File: src/rtl/cla_share_arb.sv
// rtl/cla_share_arb.sv - round-robin shared 64-bit KPG carry-lookahead adder with chained-carry lock
module cla_share_arb #(
    parameter int NREQ     = 4,
    parameter int LOCK_TMO = 16
) (
    input  logic                      clk,
    input  logic                      rst_n,
    input  logic [NREQ-1:0]           req_valid,
    output logic [NREQ-1:0]           req_ready,
    input  logic [NREQ*64-1:0]        req_a,
    input  logic [NREQ*64-1:0]        req_b,
    input  logic [NREQ-1:0]           req_cin,
    input  logic [NREQ-1:0]           req_last,
    output logic                      rsp_valid,
    input  logic                      rsp_ready,
    output logic [$clog2(NREQ)-1:0]   rsp_id,
    output logic [63:0]               rsp_sum,
    output logic                      rsp_cout,
    output logic                      lock_err
);
    localparam int IDW = $clog2(NREQ);
    localparam int TW  = $clog2(LOCK_TMO + 1);

    typedef enum logic [1:0] {IDLE, CALC, RESP, LOCK} state_t;

    // Bit 0 of the prefix vectors holds cin as a pure generate; bits 1..64 are operand bits 0..63.
    function automatic logic [64:0] kpg_add(input logic [63:0] a, input logic [63:0] b,
                                            input logic cin);
        logic [64:0] g;
        logic [64:0] p;
        logic [64:0] mask;
        g = {a & b, cin};
        p = {a ^ b, 1'b0};
        for (int l = 0; l < 7; l++) begin
            mask = (65'd1 << (1 << l)) - 65'd1;
            g    = g | (p & (g << (1 << l)));
            p    = p & ((p << (1 << l)) | mask);
        end
        return {g[64], a ^ b ^ g[63:0]};
    endfunction

    function automatic logic [IDW-1:0] wrap_add(input logic [IDW-1:0] base, input int k);
        int s;
        s = int'(base) + k;
        if (s >= NREQ) s = s - NREQ;
        return IDW'(s);
    endfunction

    state_t          state_q, state_d;
    logic [IDW-1:0]  rr_ptr_q, rr_ptr_d;
    logic [63:0]     a_q, a_d, b_q, b_d;
    logic            cin_q, cin_d, last_q, last_d, carry_q, carry_d;
    logic [IDW-1:0]  id_q, id_d;
    logic [TW-1:0]   tmo_q, tmo_d;
    logic            rsp_valid_q, rsp_valid_d, rsp_cout_q, rsp_cout_d;
    logic [63:0]     rsp_sum_q, rsp_sum_d;
    logic [IDW-1:0]  rsp_id_q, rsp_id_d;
    logic            lock_err_q, lock_err_d;

    logic [NREQ-1:0] gnt;
    logic [IDW-1:0]  sel_id, beat_id;
    logic            sel_found, take;
    logic [64:0]     sum_full;

    assign sum_full = kpg_add(a_q, b_q, cin_q);

    // Descending scan so the requester closest to rr_ptr wins.
    always_comb begin
        sel_id    = rr_ptr_q;
        sel_found = 1'b0;
        for (int k = NREQ - 1; k >= 0; k--) begin
            if (req_valid[wrap_add(rr_ptr_q, k)]) begin
                sel_found = 1'b1;
                sel_id    = wrap_add(rr_ptr_q, k);
            end
        end
    end

    always_comb begin
        state_d     = state_q;
        rr_ptr_d    = rr_ptr_q;
        a_d         = a_q;
        b_d         = b_q;
        cin_d       = cin_q;
        last_d      = last_q;
        id_d        = id_q;
        carry_d     = carry_q;
        tmo_d       = tmo_q;
        rsp_valid_d = rsp_valid_q;
        rsp_sum_d   = rsp_sum_q;
        rsp_cout_d  = rsp_cout_q;
        rsp_id_d    = rsp_id_q;
        lock_err_d  = 1'b0;
        gnt         = '0;
        beat_id     = sel_id;
        take        = 1'b0;

        case (state_q)
            IDLE: take = sel_found;
            CALC: begin
                {rsp_cout_d, rsp_sum_d} = sum_full;
                rsp_id_d    = id_q;
                rsp_valid_d = 1'b1;
                state_d     = RESP;
            end
            RESP: begin
                if (rsp_ready) begin
                    rsp_valid_d = 1'b0;
                    if (last_q) begin
                        state_d  = IDLE;
                        rr_ptr_d = wrap_add(id_q, 1);
                    end else begin
                        state_d = LOCK;
                        carry_d = rsp_cout_q;
                        tmo_d   = '0;
                    end
                end
            end
            LOCK: begin
                beat_id = id_q;
                take    = req_valid[id_q];
                if (!req_valid[id_q]) begin
                    if (tmo_q == TW'(LOCK_TMO - 1)) begin
                        lock_err_d = 1'b1;
                        state_d    = IDLE;
                        rr_ptr_d   = wrap_add(id_q, 1);
                    end else begin
                        tmo_d = tmo_q + TW'(1);
                    end
                end
            end
            default: state_d = IDLE;
        endcase

        // A chained beat takes its carry from the previous beat, never from req_cin.
        if (take) begin
            gnt[beat_id] = 1'b1;
            a_d          = req_a[int'(beat_id)*64 +: 64];
            b_d          = req_b[int'(beat_id)*64 +: 64];
            cin_d        = (state_q == LOCK) ? carry_q : req_cin[beat_id];
            last_d       = req_last[beat_id];
            id_d         = beat_id;
            state_d      = CALC;
        end
    end

    always_ff @(posedge clk) begin
        if (!rst_n) begin
            state_q     <= IDLE;
            rr_ptr_q    <= '0;
            a_q         <= '0;
            b_q         <= '0;
            cin_q       <= 1'b0;
            last_q      <= 1'b0;
            id_q        <= '0;
            carry_q     <= 1'b0;
            tmo_q       <= '0;
            rsp_valid_q <= 1'b0;
            rsp_sum_q   <= '0;
            rsp_cout_q  <= 1'b0;
            rsp_id_q    <= '0;
            lock_err_q  <= 1'b0;
        end else begin
            state_q     <= state_d;
            rr_ptr_q    <= rr_ptr_d;
            a_q         <= a_d;
            b_q         <= b_d;
            cin_q       <= cin_d;
            last_q      <= last_d;
            id_q        <= id_d;
            carry_q     <= carry_d;
            tmo_q       <= tmo_d;
            rsp_valid_q <= rsp_valid_d;
            rsp_sum_q   <= rsp_sum_d;
            rsp_cout_q  <= rsp_cout_d;
            rsp_id_q    <= rsp_id_d;
            lock_err_q  <= lock_err_d;
        end
    end

    assign req_ready = rst_n ? gnt : '0;
    assign rsp_valid = rsp_valid_q;
    assign rsp_sum   = rsp_sum_q;
    assign rsp_cout  = rsp_cout_q;
    assign rsp_id    = rsp_id_q;
    assign lock_err  = lock_err_q;

endmodule

File: config.mk
export PLATFORM = ihp-sg13g2
export DESIGN_NAME = cla_share_arb
export DESIGN_NICKNAME = d
export VERILOG_FILES = /design/src/rtl/cla_share_arb.sv
export SDC_FILE = /design/constraint.sdc
export NUM_CORES = 1
export LEC_CHECK = 0
export ABC_AREA = 0
export BUFFER_PORTS_ARGS = -buffer_cell sg13g2_buf_2
export CORE_MARGIN = 30
export CORE_UTILIZATION = 50
export CTS_CLUSTER_DIAMETER = 120
export DETAILED_ROUTE_END_ITERATION = 6
export PLACE_DENSITY = 0.78
export SLEW_MARGIN = 20
export SYNTH_ARGS = -nofsm -noshare
export SYNTH_HDL_FRONTEND = slang
export SYNTH_SLANG_ARGS = --single-unit
File: constraint.sdc
create_clock -name clk -period 3.65 [get_ports clk]
set_clock_uncertainty 0.15 [all_clocks]
set_input_delay 0.73 -clock clk [delete_from_list [all_inputs] [get_ports clk]]
set_output_delay 0.73 -clock clk [all_outputs]
set_load 0.02 [all_outputs]
After elaboration in Yosys (flattened, before gate mapping). Index checks and enable logic that the tools add are counted.

Register bits after elaboration: 211. Word-level logic and storage cells: 145. Output and inout bits: 73.

$add $sub $neg: 10. Reduce and logical (&&, ||, !) cells: 14. Magnitude comparators: 12. Equality and inequality tests: 13. Shifts and indexed selects: 2. Multiplexer cells: 53. Bitwise gates (word level): 26.

Operators by type and width (count): $and 65x65->65 (13); $shiftx 256x9->64 (2); $or 65x65->65 (7); $xor 64x64->64 (2); $and 64x64->64 (1); $mux 2 (18); $mux 5 (4); $lt 2x3->1 const B (6); $mux 1 (16); $bmux 1 s2 (7); $ge 3x3->1 const B (4); $ne 2x2->1 const B (6); $pmux 5 s2 (1); $reduce_and 5->1 (2); $sub 2x1->2 const B (5); $ne 3x3->1 const B (3); $mux 4 (2); $reduce_and 4->1 (2); $add 2x1->3 const B (2); $add 2x2->3 const B (2); $pmux 2 s3 (1); $add 5x1->5 const B (1); $eq 5x4->1 const B (1); $eq 2x2->1 const B (2); 16 further kinds (20).

Longest topological paths before layout. Gate-level depths: netlist of the first run.

Word-level depth: 16. Mapped depth: 20. Mapped depth without buffers: 14.

Worst setup path after synthesis of the first run. No wires, ideal clock.

Path kind: in2out. From: in req_valid[2]. To: out req_ready[1]. Required time: 2.770 ns. Buffers on the path: 4. Data arrival time: 2.071 ns. Slack: 0.699 ns. Stages: 11. Path through: buf_1 > nor2b_1 > o21ai_1 > a21o_1 > nand4_1 > o21ai_1 > buf_1 > buf_1 > buf_1 > nand3b_1 > nor2b_1.

Word-level cells in the longest chain between the ends: 13. Elaborated cells between the ends (all ways): 27. Those cells by class: 2 x order compare; 24 x mux; 1 x reduce/logical.

RTL lines: start: declaration (RTL line 8) `input logic [NREQ-1:0] req_valid,`; $bmux 1 s2 (RTL line 72) `if (req_valid[wrap_add(rr_ptr_q, k)]) begin`; $mux 1 (implied by the code) (RTL line 72); $mux 2 (4 in a row) (RTL line 72); $mux 2 (RTL line 98) `case (state_q)`; $lt 2x3->1 (implied by the code) or $ge 2x1->1 (tied branches) (RTL line 137) `gnt[beat_id] = 1'b1;`; $logic_and 1x1->1 (implied by the code) (RTL line 137); $mux 1 (implied by the code) (RTL line 137); $demux 1 s2 (RTL line 137); $mux 4 * (RTL line 136) `if (take) begin`; $mux 4 * (RTL line 181) `assign req_ready = rst_n ? gnt : '0;`; end: declaration (RTL line 9) `output logic [NREQ-1:0] req_ready,`.

Mark *: on every way between the ends. The rest lies on a longest branch, timed or not. The select of a mux whose other input is x is not followed.

Final worst setup path of the first run.
From: reg b_q[25]. To: reg rsp_cout_q, in the netlist rsp_cout.

Word-level cells in the longest chain between the ends: 12. Elaborated cells between the ends (all ways): 22. Those cells by class: 22 x bitwise.

RTL lines: start: declaration (RTL line 51) `logic [63:0] a_q, a_d, b_q, b_d;`; start signal: assignment (RTL line 152) `b_q <= '0;`; start signal: assignment (RTL line 167) `b_q <= b_d;`; $xor 64x64->64 (RTL line 33) `p = {a ^ b, 1'b0};`; $and 65x65->65 (RTL line 36) `g = g | (p & (g << (1 << l)));`; $or 65x65->65 (RTL line 36); $and 65x65->65 (RTL line 36); $or 65x65->65 (RTL line 36); $and 65x65->65 (RTL line 36); $or 65x65->65 (3 in a row) (RTL line 36); $and 65x65->65 (RTL line 36); $or 65x65->65 (RTL line 36); $or 65x65->65 * (RTL line 36); end signal: assignment (RTL line 175) `rsp_cout_q <= rsp_cout_d;`; end: declaration (RTL line 55) `logic rsp_valid_q, rsp_valid_d, rsp_cout_q, rsp_cout_d;`.

Mark *: on every way between the ends. The rest lies on a longest branch, timed or not. A chain may end at the register's enable or synchronous reset.

==> results of run 1 <==
==> critical path, stage by stage, from the launching register on <==
cell and delay [ns]:
dfrbpq_1 0.25, xnor2_1 0.23, nor4_1 0.11, or4_1 0.22, a21o_1 0.12, a221oi_1 0.24, a21oi_2 0.23, o21ai_1 0.23
nand4_1 0.20, a21o_1 0.17, a21oi_2 0.10, a221oi_1 0.06, nand3b_1 0.17, a221oi_1 0.17, nor2_1 0.06
==> through the flow <==
| step | total power, mW | hold WS (ns) | utilization, % | setup slack, ns | cell area (um2) |
|---|---|---|---|---|---|
| floorplan | 5.33 | 0.109 | - | 0.699 | 31200 |
| global placement | 5.84 | 0.120 | 60.8 | 0.797 | 35700 |
| detailed placement | 5.91 | 0.125 | 60.8 | 0.675 | 35700 |
| CTS | 7.85 | 0.132 | 63.2 | 0.803 | 37200 |
| global route | 8.15 | 0.157 | 63.2 | 0.505 | 37200 |
| finish | 7.84 | 0.137 | 63.2 | 0.817 | 37200 |
==> kinds of logic (layout without fill, tap and decap cells) <==
family / Yosys count / after routing / synth area share [%]
XOR/XNOR: 128 / 128 / 6.26
buffers and inverters: 285 / 824 / 7.61
AO/OA/AOI/OAI: 387 / 387 / 12.8
flip-flops: 211 / 211 / 34.8
AND/OR/NAND/NOR: 767 / 767 / 21.4
multiplexers: 134 / 134 / 17.0
other: 1 / 211 / 0.0245
==> cell usage after synthesis, drive strengths merged (25+ instances only) <==
| library cell | instances |
|---|---|
| nand2 | 277 |
| a21oi | 250 |
| buf | 243 |
| dfrbpq | 211 |
| nor2 | 147 |
| nand2b | 146 |
| mux4 | 131 |
| xnor2 | 74 |
| o21ai | 69 |
| xor2 | 54 |
| nor3 | 47 |
| inv | 42 |
| and2 | 36 |
| a21o | 29 |
| or2 | 27 |
| nand3 | 26 |
| a221oi | 25 |
==> path summary, 6_finish.rpt <==
kind / end / slack, ns / startpoint
worst min-delay path: tmo_q[4]$_SDFFE_PN0P_ / 0.14 / tmo_q[4]$_SDFFE_PN0P_
worst max-delay path: rsp_cout$_SDFFE_PN0P_ / 0.82 / b_q[25]$_SDFFE_PN0P_
worst min register to register: tmo_q[4]$_SDFFE_PN0P_ / 0.14 / tmo_q[4]$_SDFFE_PN0P_
worst max register to register: rsp_cout$_SDFFE_PN0P_ / 0.82 / b_q[25]$_SDFFE_PN0P_
==> cell type report <==
type	count	area [um2]
clock buffer	34	1430
fill	3039	21600
inverter	42	229
multi-input combinational	1416	17100
sequential	211	10300
tie	211	1530
timing repair buffer	748	6560
==> layer usage <==
layer,vias to the layer above,global-route usage (%)
Metal2,7240,28.2
Metal4,10,0.321
Metal3,433,18.1
Metal1,8120,-
Metal5,-,0
==> registers in the layout (all words and copies together) (netlist names), 2 cells and up <==
register,count
a_q,64
b_q,64
id_q,2
rr_ptr_q,2
rsp_id,2
rsp_sum,64
state_q,2
tmo_q,5
==> layout by cell type, fill, tap and decap left out, types with 54 or more instances in the layout <==
| master | n |
|---|---|
| buf_2 | 602 |
| nand2_1 | 277 |
| a21oi_1 | 244 |
| dfrbpq_1 | 211 |
| tiehi | 211 |
| nand2b_1 | 146 |
| nor2_1 | 145 |
| buf_1 | 143 |
| mux4_1 | 131 |
| xnor2_1 | 74 |
| o21ai_1 | 69 |
| xor2_1 | 54 |
==> power by group <==
part | internal, mW | switching (mW)
Combinational | 1.06 | 1.04
Sequential | 3.55 | 0.254
Clock | 1.25 | 0.686
==> flow_summary.toml, run 1 <==
[floorplan]
num_rows = 64
die_area_um2 = 92200
taps = 0
initial_core_util_pct = 50.5
die_w_um = 304
fp.coreArea_um2 = 58800
die_h_um = 304
io_pins = 600

[cts]
htreeDepth = 2
cts_buffers = 32
ctsHoldBuffers = 0
cts_sinks = 211
cts_resized = 0
cts_root_buffer = "buf_8"
cts_setup_buffers = 0
clk_pin_slew_ns = 0.03
clock_latency_ns = 0.31
clockBufferDepth = 3
cts_tree = "built"

[worst_hold_path]
holdPathStages = 2
holdCritPathClass = "flip-flop to flip-flop"

[sta]
setup_tns_ns = 0
grt_setup_unrepaired = "false"
fin_crit_ns = 2.83
hold_viol = 0
setup_viol = 0
slew_headroom_pct = 83.3
worstMarginPinSlew_ns = 0.420
min_period_over_period_pct = 77.6
fmax_mhz = 353
drv_fanout = 0
drv_slew = 0

[synth]
yosysSeqAreaShare_pct = 34.8
ys.flop_type = "dfrbpq_1"
syn-cell-area_um2 = 29700
synthTopCellsByArea = "dfrbpq_1 (35%), mux4_1 (17%), a21oi_1 (7.5%)"
post_synth.cell_area_avg_um2 = 15.5
synth_cell_types = 36
synth-seq-cells = 211
syn_inst = 1913
yosys_warnings = 1
yosysTopAreaCell = "dfrbpq_1"
synth_top_cell_area_share_pct = 34.8

[global_route]
grt_start_max_net_pins = 9
antenna_found_initial = 0
overflow = 0
grt_pass1_vias = 16270
grt_pass1_wl_um = 122000
grt_usage_pct = 11.4

[detailed_routing]
wire_per_inst_um = 31.4
wl_metal3_um = 36800
wirelength_um = 83600
drc = 0
ant_nets = 0
vias = 15803
vias_per_cell = 5.94
dr.pass1.iters = 5
first_iter_violations = 723
wl_metal2_um = 43800
maxUsedRoutingLayer = "Metal5"
wl_metal4_um = 2850

[placed_design]
dp_hpwl_um = 72300
place_congestion = 0.639
dpl.cell_count = 2628
port_buffers = 599

[final_layout]
nets = 3189
diodes = 0
area_delta_synth_final_pct = 25.2
final_cells = 2662
layout-drive-gt1-share_pct = 24.4

[outcome]
status = "completed"

[setup_path]
worstPathArrival_ns = 2.87
required_ns = 3.69
startpoint_type = "flip-flop"
r2r_cells = 14
worstSetupEndpointType = "flip-flop"
cp_max_fo = 7
crit_type = "flip-flop to flip-flop"

[power]
peakVddDrop_mv = 3.31
cellLeakagePower_nw = 1580
power.density_nw_per_um2 = 211

[flow_run]
maxCapViolations = 0
No activity file was read; power rests on OpenSTA's default activity.
==> run 2: changes to the inputs <==
clock period = 2.9 ns   (was 3.65 ns; I/O delays follow)
==> run 2 against run 1 <==
Net effect:
- hold slack worse by 0.0027 ns
- global-route usage grew 0.051 points
- largest cell class unchanged
- register-to-register slack lost 0.59 ns
- sequential power grew 26%
- combinational power grew 29%
- maximum frequency increased by 5.9%
- critical endpoint is now rsp_sum[54]$_SDFFE_PN0P_
- worst setup slack worse by 0.59 ns
- wire length is 1.1% higher
- total power rose by 26%
- die area unchanged
- critical path depth unchanged
- flip-flop and latch count unchanged
==> flow_summary.toml, run 2 (same netlist as run 1, synthesis figures left out) <==
[outcome]
status = "completed"

[power]
cellLeakagePower_nw = 1560
peakVddDrop_mv = 10.8
power.density_nw_per_um2 = 265

[floorplan]
num_rows = 64
initial_core_util_pct = 50.5
fp.coreArea_um2 = 58800
taps = 0
die_w_um = 304
io_pins = 600
die_area_um2 = 92200
die_h_um = 304

[detailed_routing]
wl_metal3_um = 37300
wl_metal2_um = 44300
vias_per_cell = 5.93
wl_metal4_um = 2900
dr.pass1.iters = 5
vias = 15899
wirelength_um = 84500
wire_per_inst_um = 31.5
drc = 0
first_iter_violations = 945
ant_nets = 0

[final_layout]
final_util_pct = 63.6
fill_cells = 3052
layout-drive-gt1-share_pct = 25.2
nets = 3207
area_delta_synth_final_pct = 26.0
layout_common_cells = "buf_2 (621), nand2_1 (277), a21oi_1 (244), dfrbpq_1 (211), tiehi (211)"
layout.cells.most_common = "buf_2"
diodes = 0
stdcell_area_um2 = 37400

[placed_design]
port_buffers = 599
post_dp_cell_area_um2 = 35900
dp_hpwl_um = 72700
place_congestion = 0.637
place_ws_ns = 0.204

[worst_hold_path]
holdPathStages = 2
holdCritPathClass = "flip-flop to flip-flop"

[cts]
clockBufferDepth = 3
cts_setup_buffers = 0
htreeDepth = 2
clock_latency_ns = 0.31
cts_resized = 0
clk_pin_slew_ns = 0.03
cts_root_buffer = "buf_8"
cts_buffers = 32
ctsHoldBuffers = 0
cts_sinks = 211
cts_tree = "built"

[global_route]
grt_pass1_vias = 16264
grt_pass1_wl_um = 122000
antenna_found_initial = 0
overflow = 0
grt_usage_pct = 11.5
grt_start_max_net_pins = 9

[sta]
grt_setup_unrepaired = "false"
slew_headroom_pct = 80.7
drv_slew = 0
fmax_mhz = 374
setup_tns_ns = 0
setup_viol = 0
hold_viol = 0
setup_ws_ns = 0.224
fin_crit_ns = 2.68
drv_fanout = 0
min_period_over_period_pct = 92.3
worstMarginPinSlew_ns = 0.484

[setup_path]
cp_max_fo = 7
critPathMaxStageDelay_ns = 0.28
crit_family = "compound AO/OA/AOI/OAI gates"
required_ns = 2.92
slowest_stage = "and4_1"
crit_type = "flip-flop to flip-flop"
r2r_cells = 14
path_common_cell = "o21ai_1"
crit_buf_inv = 0
worstSetupEndpointType = "flip-flop"
startpoint_type = "flip-flop"
cp.depth = 14
crit_chain = "xnor2_1 > nor4_2 > and4_1 > nand4_1 > a21o_1 > a21oi_2 > o21ai_1 > o21ai_1 > a21oi_2 > nor2_2 > a21o_1 > o21ai_1 > xor2_1 > o21ai_1"
worstPathArrival_ns = 2.70

[flow_run]
maxCapViolations = 0
==> run 2: changes by cell type in the layout (fill, tap and decap cells not counted) <==
| cell | previous run | this run |
|---|---|---|
| buf_8 | 7 | 8 |
| buf_4 | 1 | 7 |
| buf_2 | 602 | 621 |
| buf_1 | 143 | 135 |
==> run 2: area by class of cell <==
type	instances	area [um2]	area share (%)
Multi-Input combinational cell	1416	17100	45.6
Sequential cell	211	10300	27.7
Timing Repair Buffer	766	6790	18.2
Tie cell	211	1530	4.10
Clock buffer	34	1430	3.83
Inverter	42	229	0.612
==> run 2: layer usage <==
| layer | global-route usage [%] | vias up | share of wire [%] |
|---|---|---|---|
| Metal1 | - | 8173 | - |
| Metal2 | 28.4 | 7329 | 52 |
| Metal3 | 18.2 | 397 | 44 |
| Metal4 | 0.275 | 0 | 3.4 |
| Metal5 | 0 | - | 0 |
==> run 2: per-stage QoR <==
stage	hold slack, ns	total power, mW	cells
2_1_floorplan	0.109	6.71	2123
3_3_place_gp	0.123	7.39	2642
3_5_place_dp	0.131	7.48	2642
4_1_cts	0.138	9.92	2676
5_1_grt	0.151	10.3	2680
6_report	0.134	9.91	2680
==> run 2: worst register-to-register path: stages (launching register included) <==
cell and delay (ns):
dfrbpq_1 0.25, xnor2_1 0.21, nor4_2 0.23, and4_1 0.28
nand4_1 0.11, a21o_1 0.20, a21oi_2 0.17, o21ai_1 0.15
o21ai_1 0.22, a21oi_2 0.11, nor2_2 0.09, a21o_1 0.12
o21ai_1 0.07, xor2_1 0.11, o21ai_1 0.08
==> run 2: final timing paths <==
path | to | slack [ns] | from
hold / removal | rsp_sum[62]$_SDFFE_PN0P_ | 0.13 | rsp_sum[62]$_SDFFE_PN0P_
setup / recovery | rsp_sum[54]$_SDFFE_PN0P_ | 0.22 | a_q[25]$_SDFFE_PN0P_
setup reg to reg | rsp_sum[54]$_SDFFE_PN0P_ | 0.22 | a_q[25]$_SDFFE_PN0P_
hold reg to reg | rsp_sum[62]$_SDFFE_PN0P_ | 0.13 | rsp_sum[62]$_SDFFE_PN0P_
==> run 2: power by group <==
group | total, mW | internal (mW) | switching (mW)
Combinational | 2.70 | 1.36 | 1.35
Clock | 2.43 | 1.57 | 0.863
Sequential | 4.78 | 4.47 | 0.307
Total | 9.91 | 7.40 | 2.51
==> run 3: changes to the inputs <==
CORE_UTILIZATION = 49   (was 50)
PLACE_DENSITY = 0.8   (was 0.78)
clock period = 2.4 ns   (was 2.9 ns; I/O delays follow)
==> run 3 against run 2 <==
Net effect:
- the run now ends with negative setup slack unresolved
- flip-flop and latch count is the same
- sequential share of layout area shrank 0.92 points
- die area grew 1.6%
- global-route usage shrank 0.13 points
- sequential power grew 20%
- via count grew 3.7%
- worst setup slack lost 0.36 ns
- first-iteration DRC count shrank 7.1%
- core utilization grew 0.59 points
- largest cell class unchanged
==> flow_summary.toml, run 3 (same netlist as run 1, synthesis figures left out) <==
[sta]
drv_slew = 0
setup_viol = 6
slew_headroom_pct = 83.5
hold_viol = 0
fin_crit_ns = 2.53
fmax_mhz = 395
grt_setup_unrepaired = "true"
drv_fanout = 0
min_period_over_period_pct = 106
setup_ws_ns = -0.132
worstMarginPinSlew_ns = 0.415
setup_tns_ns = -0.281

[outcome]
status = "finished, violations left"
failed_checks = "negative setup slack"

[floorplan]
io_pins = 600
taps = 0
num_rows = 65
die_w_um = 306
die_h_um = 306
initial_core_util_pct = 49.1
die_area_um2 = 93700
fp.coreArea_um2 = 60400

[cts]
cts_sinks = 211
clockBufferDepth = 3
clk_pin_slew_ns = 0.03
cts_buffers = 32
cts_tree = "built"
cts_root_buffer = "buf_8"
htreeDepth = 2
clock_latency_ns = 0.30

[final_layout]
fill_cells = 3030
layout.cells.most_common = "buf_2"
nets = 3322
final_cells = 2795
area_delta_synth_final_pct = 30.7
layout_common_cells = "buf_2 (642), nand2_1 (276), a21oi_1 (230), buf_1 (212), tiehi (211)"
layout-drive-gt1-share_pct = 27.4
stdcell_area_um2 = 38800
diodes = 0
final_util_pct = 64.2

[detailed_routing]
vias_per_cell = 5.90
wirelength_um = 86600
vias = 16493
drc = 0
wire_per_inst_um = 31.0
dr.pass1.iters = 4
first_iter_violations = 878
ant_nets = 0

[setup_path]
crit_family = "compound AO/OA/AOI/OAI gates"
cp_max_fo = 8
startpoint_type = "flip-flop"
worstSetupEndpointType = "flip-flop"
critPathMaxStageDelay_ns = 0.29
slowest_stage = "dfrbpq_1"
path_common_cell = "o21ai_1"
worstPathArrival_ns = 2.55
required_ns = 2.42
crit_chain = "xnor2_1 > nor2_1 > and4_2 > nand4_1 > a21o_2 > a21oi_2 > buf_2 > o21ai_1 > o21ai_1 > a21oi_2 > nor2_2 > a21o_1 > o21ai_1 > xor2_1 > o21ai_1"
crit_type = "flip-flop to flip-flop"
crit_buf_inv = 1

[placed_design]
dp_hpwl_um = 73200
post_dp_cell_area_um2 = 36700
place_congestion = 0.647
port_buffers = 599
dpl.cell_count = 2706

[global_route]
antenna_found_initial = 0
grt_start_max_net_pins = 9
grt_pass1_vias = 16578
grt_pass1_wl_um = 122000
grt_usage_pct = 11.3
overflow = 0

[power]
peakVddDrop_mv = 15.4
power.density_nw_per_um2 = 316
cellLeakagePower_nw = 1610

[flow_run]
maxCapViolations = 0

[worst_hold_path]
holdCritPathClass = "flip-flop to flip-flop"
run 3: worst register-to-register path, delay by kind of cell (launching register included):
family	cells	stage delay, ns
xor+xnor	2	0.31
flops	1	0.29
compound gates	8	0.99
simple gates	4	0.56
buf+inv	1	0.11
run 3: timing repair:
| item | in CTS | in global routing |
|---|---|---|
| resized for setup | 12 | 47 |
| pin swaps | 21 | 71 |
| endpoints found under the setup margin | 15 | 27 |
| setup buffers | 15 | 43 |
| hold buffers | 0 | 0 |
| cloned | 0 | 0 |
run 3: per-stage QoR:
stage / hold WS [ns] / worst slack, ns / total power, mW
floorplan: 0.109 / 0.0158 / 8.11
global placement: 0.123 / -0.0622 / 9.09
detailed placement: 0.132 / -0.150 / 9.20
CTS: 0.143 / -0.0690 / 12.2
global route: 0.157 / -0.312 / 12.7
finish: 0.138 / -0.132 / 12.3
run 3: power by group:
part	switching, mW	internal (mW)
clock	1.06	1.90
sequential	0.341	5.41
combinational	1.74	1.82
total	3.14	9.12
run 3: layer usage:
metal	wire length (um)	up-vias	track usage, %
Metal1	-	8404	-
Metal2	44900	7589	27.9
Metal3	37800	491	18.0
Metal4	3740	9	0.479
Metal5	54	-	0
run 3: path summary, 6_finish.rpt:
path / depth (start not counted) / slack [ns] / to / from
setup / recovery: 15 / -0.13 / rsp_sum[54]$_SDFFE_PN0P_ / b_q[27]$_SDFFE_PN0P_
hold / removal: 2 / 0.14 / rsp_sum[14]$_SDFFE_PN0P_ / rsp_sum[14]$_SDFFE_PN0P_
setup reg to reg: 15 / -0.13 / rsp_sum[54]$_SDFFE_PN0P_ / b_q[27]$_SDFFE_PN0P_
hold reg to reg: 2 / 0.14 / rsp_sum[14]$_SDFFE_PN0P_ / rsp_sum[14]$_SDFFE_PN0P_
run 3: cell type report:
cell class	count	area, um2	area share [%]
repair buffers	881	7940	20.5
multi-input cells	1416	17300	44.5
tie cells	211	1530	3.95
clock buffers	34	1430	3.70
flip-flops and latches	211	10400	26.7
inverters	42	229	0.590
